$ cat src/rtl/sha_acc_host.sv
// sha_acc_host: Avalon-MM initiator that loads a 512-bit block into the SHA-256
// accelerator, starts it, collects the eight result words and hands the 256-bit
// hash on through a valid/ready stream.
module sha_acc_host #(
  parameter int unsigned TIMEOUT_CYCLES = 4096,
  parameter logic [31:0] START_FLAG     = 32'hffffffff,
  parameter logic [31:0] ACK_FLAG       = 32'h0f0f0f0f
) (
  input  logic         clk,
  input  logic         reset,
  input  logic         blk_valid,
  output logic         blk_ready,
  input  logic [511:0] blk_data,
  output logic         hash_valid,
  input  logic         hash_ready,
  output logic [255:0] hash_data,
  output logic         busy,
  output logic         timeout,
  output logic         acc_chipselect,
  output logic         acc_write,
  output logic [4:0]   acc_address,
  output logic [31:0]  acc_writedata,
  input  logic [31:0]  acc_data_in,
  input  logic [3:0]   acc_writeaddress
);

  localparam int unsigned BLK_W   = 512;
  localparam int unsigned HASH_W  = 256;
  localparam int unsigned WORD_W  = 32;
  localparam int unsigned ADDR_W  = 5;
  localparam int unsigned CNT_W   = 4;
  localparam int unsigned RIDX_W  = 4;
  localparam int unsigned TIMER_W = (TIMEOUT_CYCLES == 0) ? 1 : $clog2(TIMEOUT_CYCLES + 1);

  localparam logic [ADDR_W-1:0]  CMD_ADDR    = ADDR_W'(16);
  localparam logic [CNT_W-1:0]   LAST_WORD   = CNT_W'(15);
  localparam logic [RIDX_W-1:0]  DONE_MARK   = RIDX_W'(8);
  localparam logic [TIMER_W-1:0] TIMER_MAX   = '1;
  localparam logic [TIMER_W-1:0] TIMER_LIMIT = TIMER_W'(TIMEOUT_CYCLES);

  typedef enum logic [2:0] {
    S_IDLE,
    S_LOAD,
    S_START,
    S_WAIT,
    S_ACK,
    S_ACK_ABORT,
    S_OUT
  } state_e;

  state_e              state_q, state_d;
  logic [CNT_W-1:0]    cnt_q, cnt_d;
  logic [BLK_W-1:0]    blk_q, blk_d;
  logic [HASH_W-1:0]   cap_q, cap_d;
  logic [HASH_W-1:0]   hash_q, hash_d;
  logic                armed_q, armed_d;
  logic [TIMER_W-1:0]  timer_q, timer_d;
  logic [TIMER_W-1:0]  timer_inc;
  logic                timeout_q, timeout_d;
  logic                hash_valid_q, hash_valid_d;
  logic                blk_ready_q, blk_ready_d;
  logic                busy_q, busy_d;
  logic                wr_q, wr_d;
  logic [ADDR_W-1:0]   addr_q, addr_d;
  logic [WORD_W-1:0]   wdata_q, wdata_d;

  // Saturating increment so the wait timer never wraps
  assign timer_inc = (timer_q == TIMER_MAX) ? timer_q : timer_q + TIMER_W'(1);

  // Next-state and datapath update for the job sequencer
  always_comb begin
    state_d   = state_q;
    cnt_d     = cnt_q;
    blk_d     = blk_q;
    cap_d     = cap_q;
    hash_d    = hash_q;
    armed_d   = armed_q;
    timer_d   = timer_q;
    timeout_d = 1'b0;

    case (state_q)
      S_IDLE: begin
        if (blk_valid) begin
          blk_d   = blk_data;
          cnt_d   = '0;
          state_d = S_LOAD;
        end
      end
      S_LOAD: begin
        if (cnt_q == LAST_WORD) begin
          state_d = S_START;
        end else begin
          cnt_d = cnt_q + CNT_W'(1);
        end
      end
      S_START: begin
        armed_d = 1'b0;
        timer_d = '0;
        state_d = S_WAIT;
      end
      S_WAIT: begin
        if (!acc_writeaddress[3]) begin
          cap_d[{acc_writeaddress[2:0], 5'd0} +: WORD_W] = acc_data_in;
        end
        // A marker seen before any other index is left over from an old job
        if (acc_writeaddress != DONE_MARK) begin
          armed_d = 1'b1;
        end
        timer_d = timer_inc;
        if (armed_q && (acc_writeaddress == DONE_MARK)) begin
          hash_d  = cap_q;
          state_d = S_ACK;
        end else if ((TIMEOUT_CYCLES != 0) && (timer_inc == TIMER_LIMIT)) begin
          timeout_d = 1'b1;
          state_d   = S_ACK_ABORT;
        end
      end
      S_ACK: begin
        state_d = S_OUT;
      end
      S_ACK_ABORT: begin
        state_d = S_IDLE;
      end
      S_OUT: begin
        if (hash_ready) begin
          state_d = S_IDLE;
        end
      end
      default: begin
        state_d = S_IDLE;
      end
    endcase
  end

  // Output decode from the next state so every output lands in a register
  always_comb begin
    wr_d    = 1'b0;
    addr_d  = '0;
    wdata_d = '0;

    case (state_d)
      S_LOAD: begin
        wr_d    = 1'b1;
        addr_d  = ADDR_W'(cnt_d);
        wdata_d = blk_d[{cnt_d, 5'd0} +: WORD_W];
      end
      S_START: begin
        wr_d    = 1'b1;
        addr_d  = CMD_ADDR;
        wdata_d = START_FLAG;
      end
      S_ACK, S_ACK_ABORT: begin
        wr_d    = 1'b1;
        addr_d  = CMD_ADDR;
        wdata_d = ACK_FLAG;
      end
      default: begin
        wr_d = 1'b0;
      end
    endcase

    blk_ready_d  = (state_d == S_IDLE);
    busy_d       = (state_d != S_IDLE);
    hash_valid_d = (state_d == S_OUT);
  end

  // State, datapath and output registers
  always_ff @(posedge clk or negedge reset) begin
    if (!reset) begin
      state_q      <= S_IDLE;
      cnt_q        <= '0;
      blk_q        <= '0;
      cap_q        <= '0;
      hash_q       <= '0;
      armed_q      <= 1'b0;
      timer_q      <= '0;
      timeout_q    <= 1'b0;
      hash_valid_q <= 1'b0;
      blk_ready_q  <= 1'b1;
      busy_q       <= 1'b0;
      wr_q         <= 1'b0;
      addr_q       <= '0;
      wdata_q      <= '0;
    end else begin
      state_q      <= state_d;
      cnt_q        <= cnt_d;
      blk_q        <= blk_d;
      cap_q        <= cap_d;
      hash_q       <= hash_d;
      armed_q      <= armed_d;
      timer_q      <= timer_d;
      timeout_q    <= timeout_d;
      hash_valid_q <= hash_valid_d;
      blk_ready_q  <= blk_ready_d;
      busy_q       <= busy_d;
      wr_q         <= wr_d;
      addr_q       <= addr_d;
      wdata_q      <= wdata_d;
    end
  end

  assign blk_ready      = blk_ready_q;
  assign hash_valid     = hash_valid_q;
  assign hash_data      = hash_q;
  assign busy           = busy_q;
  assign timeout        = timeout_q;
  assign acc_chipselect = wr_q;
  assign acc_write      = wr_q;
  assign acc_address    = addr_q;
  assign acc_writedata  = wdata_q;

endmodule

$ cat config.mk
export PLATFORM = asap7
export DESIGN_NAME = sha_acc_host
export DESIGN_NICKNAME = d
export VERILOG_FILES = /design/src/rtl/sha_acc_host.sv
export SDC_FILE = /design/constraint.sdc
export NUM_CORES = 2
export LEC_CHECK = 0
export BUFFER_PORTS_ARGS = -buffer_cell BUFx2_ASAP7_75t_R
export CAP_MARGIN = 25
export CORE_UTILIZATION = 40
export CORNER = WC
export DETAILED_ROUTE_END_ITERATION = 16
export GPL_ROUTABILITY_DRIVEN = 0
export PLACE_DENSITY = 0.68
export SYNTH_ARGS = -nofsm -noshare
export SYNTH_HDL_FRONTEND = slang
export SYNTH_SLANG_ARGS = --single-unit
$ cat constraint.sdc
# times in ps, capacitances in fF
create_clock -name clk -period 790 [get_ports clk]
set_input_delay 39.5 -clock clk [delete_from_list [all_inputs] [get_ports clk]]
set_output_delay 39.5 -clock clk [all_outputs]
set_load 3 [all_outputs]
==> flow_metrics.tcl <==
set metrics [dict create \
    post-synth-top-area-fraction 0.5544 \
    synth-seq-area-share 0.5544 \
    vdd_drop_max_uv 4614 \
    cp-end-kind "flop" \
    portBuffers 850 \
    synthToLayoutAreaGrowth_pct 34.82 \
    numCtsBuffers 61 \
    timing.reg2reg.worst_path_depth 9 \
    cellLeakagePower_nw 9394 \
    worstSkewPairLatency_ps 144 \
    report.final.hold_viol_count 0 \
    max-slew-margin-rel 0.07799 \
    cts-htree-levels 2 \
    ys.flop_type "DFFASRHQNx1_ASAP7_75t_R" \
    drcViolationCount 0 \
    post_cts.repair.setup_buffers 0 \
    crit_arrival_ps 885 \
    crit_top_cell "OA211x2_ASAP7_75t_R" \
    maximum_number_of_pins_on_one_net_before_global_route_repair 88 \
    grt_first_pass_wirelength_um 33180 \
    hp-class "primary input to flop" \
    drt_iter0_drc 1751 \
    drt-pass1-iter-count 7 \
    detail_route.vias_per_cell 7.213 \
    synth-warning-count 1 \
    post_route_cells_drive_above_1_share 0.4660 \
    critical_path_cell_count 9 \
    slew_violations 0 \
    final.min_clock_period_ps 759.9 \
    cts.reportedPaths.clkPinSlew_ps 22 \
    unrepaired_setup_endpoints_after_global_routing "false" \
    die_y_um 45.11 \
    diodes 0 \
    route.detailed.wl_per_inst_um 2.700 \
    ys_ff_latch 1087 \
    cts_sinks 1087 \
    clock-skew-final_ps 19.95 \
    design_area_sq_um 1002 \
    timing.final.crit_share 0.9619 \
    cell_taking_the_most_area_after_synthesis "DFFASRHQNx1_ASAP7_75t_R" \
    wl_um 23170 \
    path_max_fanout 70 \
    slowest_stage "DFFASRHQNx1_ASAP7_75t_R" \
    route.vias.total 61900 \
    rows 159 \
    m3_routed_wirelength_um 11240 \
    cell_family_contributing_the_most_delay_on_the_critical_path "compound AO/OA/AOI/OAI gates" \
    seq_power_share 0.338 \
    global_route.usage.total 0.1306 \
    cp_num_buf_inv 2 \
    fmaxAchievable_ghz 1.316 \
    boundaryPins 851 \
    share_clk_of_total_power 0.161 \
    dieWidth_um 45.11 \
    synth_most_common_cell "DFFASRHQNx1_ASAP7_75t_R" \
    syn_area_sq_um 743.2 \
    psw_mw 2.526 \
    worstPathCellList "INVx1 > OA211x2 > NOR2x1 > BUFx6f > OA211x2 > AO21x1 > AO221x1 > AND3x1 > OR3x1" \
    async_reset_ff_frac 1.000 \
    placed_cell_area_sq_um 847.7 \
    status "finished, final reports clean" \
    die-area_sq_um 2034 \
    synth_cell_type_count 26 \
    finalSetupViolations 0 \
    fin_nets 8685 \
    globalRoute.totalOverflow 0 \
    worst_setup_margin_ps 30.07 \
    syn_avg_cell_area_sq_um 0.1558 \
    first_global_vias 53960 \
    critical-path-max-stage-delay_ps 132 \
    swShare 0.3412 \
    core_region_area_sq_um 1848 \
    internal-power_mw 4.867 \
    tns_ps 0 \
    initial_cell_density_of_the_core 0.4023 \
    power.combinational.fraction 0.501 \
    cts_root_buf "BUFx16f_ASAP7_75t_R" \
    drt.antenna.violating_nets 0 \
    type_of_origin_of_the_critical_path "flop" \
    post_synthesis_instance_total 4770 \
    clock_tree_from_tritoncts "done" \
    power_per_cell_area_nw_per_um2 7386 \
    wl_m4_um 3876 \
    detailed_place_hpwl_um 15790 \
    required_arrival_time_at_the_worst_endpoint_ps 915 \
    max_slew.worst_pin.slew_ps 295.0 \
    synth.area.top_cells "DFFASRHQNx1_ASAP7_75t_R, OA21x2_ASAP7_75t_R, NAND2x1_ASAP7_75t_R, AO21x1_ASAP7_75t_R, BUFx2_ASAP7_75t_R" \
    m2_length_um 7163 \
    synth_common_cells "DFFASRHQNx1_ASAP7_75t_R, OA21x2_ASAP7_75t_R, NAND2x1_ASAP7_75t_R" \
    detailedPlace.worstSlack_ps 62.39 \
    worst-setup-path-type "flop to flop" \
    holdPathStages 5 \
    drv.max_cap_violation_count 0 \
    max-clock-path-buffers 3 \
]
[power by group through the flow]
stage	Sequential, mW	Clock (mW)	Combinational [mW]
after global routing	2.53	1.23	3.83
after CTS	2.50	1.19	3.60
after global placement	2.52	0	3.19
final	2.50	1.19	3.71
after detailed placement	2.52	0	3.21
after floorplan	2.49	0	2.59
[state kept, by name (all words and copies together), names as in the netlist]
register / cells
cap_q: 256
hash_data: 256
armed_q: 1
blk_q: 512
acc_writedata: 32
acc_address: 5
timeout: 1
hash_valid: 1
blk_ready: 1
busy: 1
cnt_q: 4
acc_chipselect: 1
timer_q: 13
state_q: 3
[worst register-to-register path, delay by kind of cell (launching register included)]
kind | cells | stage delay, ps
flops | 1 | 132
compound gates | 4 | 323
simple gates | 3 | 181
buf+inv | 2 | 112
[cells in the final DEF (no fill, tap or decap), drive strengths merged, types with 96 or more instances in the layout]
master / count
AO22: 96
OA211: 126
OA21: 796
INV: 415
AO21: 481
TIEHI: 1087
NAND2: 694
DFFASRHQN: 1087
BUF: 2718
NOR2: 270
AO221: 112
[metrics by stage]
stage	total power, mW	hold slack [ps]	utilization	cells
global placement	5.713	67.04	0.4588	6843
finish	7.402	7.247	0.5424	8582
CTS	7.292	-67.96	0.5328	8349
global route	7.599	-0.2034	0.5424	8582
detailed placement	5.735	65.75	0.4588	6843
floorplan	5.081	-3.342	-	5856
[final timing paths]
check                                       start  slack (ps)                           to
max in group asynchronous                   reset         567          blk_ready$_DFF_PN1_
hold reg to reg            timer_q[2]$_DFFE_PN0P_          86       timer_q[2]$_DFFE_PN0P_
setup reg to reg               cnt_q[0]$_DFF_PN0_          30  acc_writedata[29]$_DFF_PN0_
min in group asynchronous                   reset          22        cap_q[26]$_DFFE_PN0P_
hold / removal                    acc_data_in[30]           7       cap_q[254]$_DFFE_PN0P_
setup / recovery               cnt_q[0]$_DFF_PN0_          30  acc_writedata[29]$_DFF_PN0_
[area by class of cell]
type,instances,area (sq um)
clock buffers,93,31.58
clock inverters,21,3.630
fillers,8548,845.5
inverters,400,17.53
multi-input cells,2871,282.6
flip-flops and latches,1087,412.1
well taps,398,11.61
tie cells,1087,47.55
repair buffers,2625,195.5
[timing repair]
item                       4_1_cts  5_1_grt
hold endpoints to repair       810      308
setup endpoints to repair        0        0
hold buffers                  1392      231
[routing by layer]
metal  part of all wire   GRT usage
M2                 0.31      0.2976
M3                 0.49      0.2640
M4                 0.17     0.05115
M5                0.038     0.03042
M6              0.00026  0.00008981
M7                    0   0.0002429
[cells by family (layout without fill, tap and decap cells)]
family	count (synthesis)	after routing	synth area share
simple gates	1213	1213	0.1431
flops	1087	1087	0.5544
buf+inv	811	3139	0.06544
other cells	1	1087	0.00005885
compound gates	1658	1658	0.2370
No activity file was read; power rests on OpenSTA's default activity.
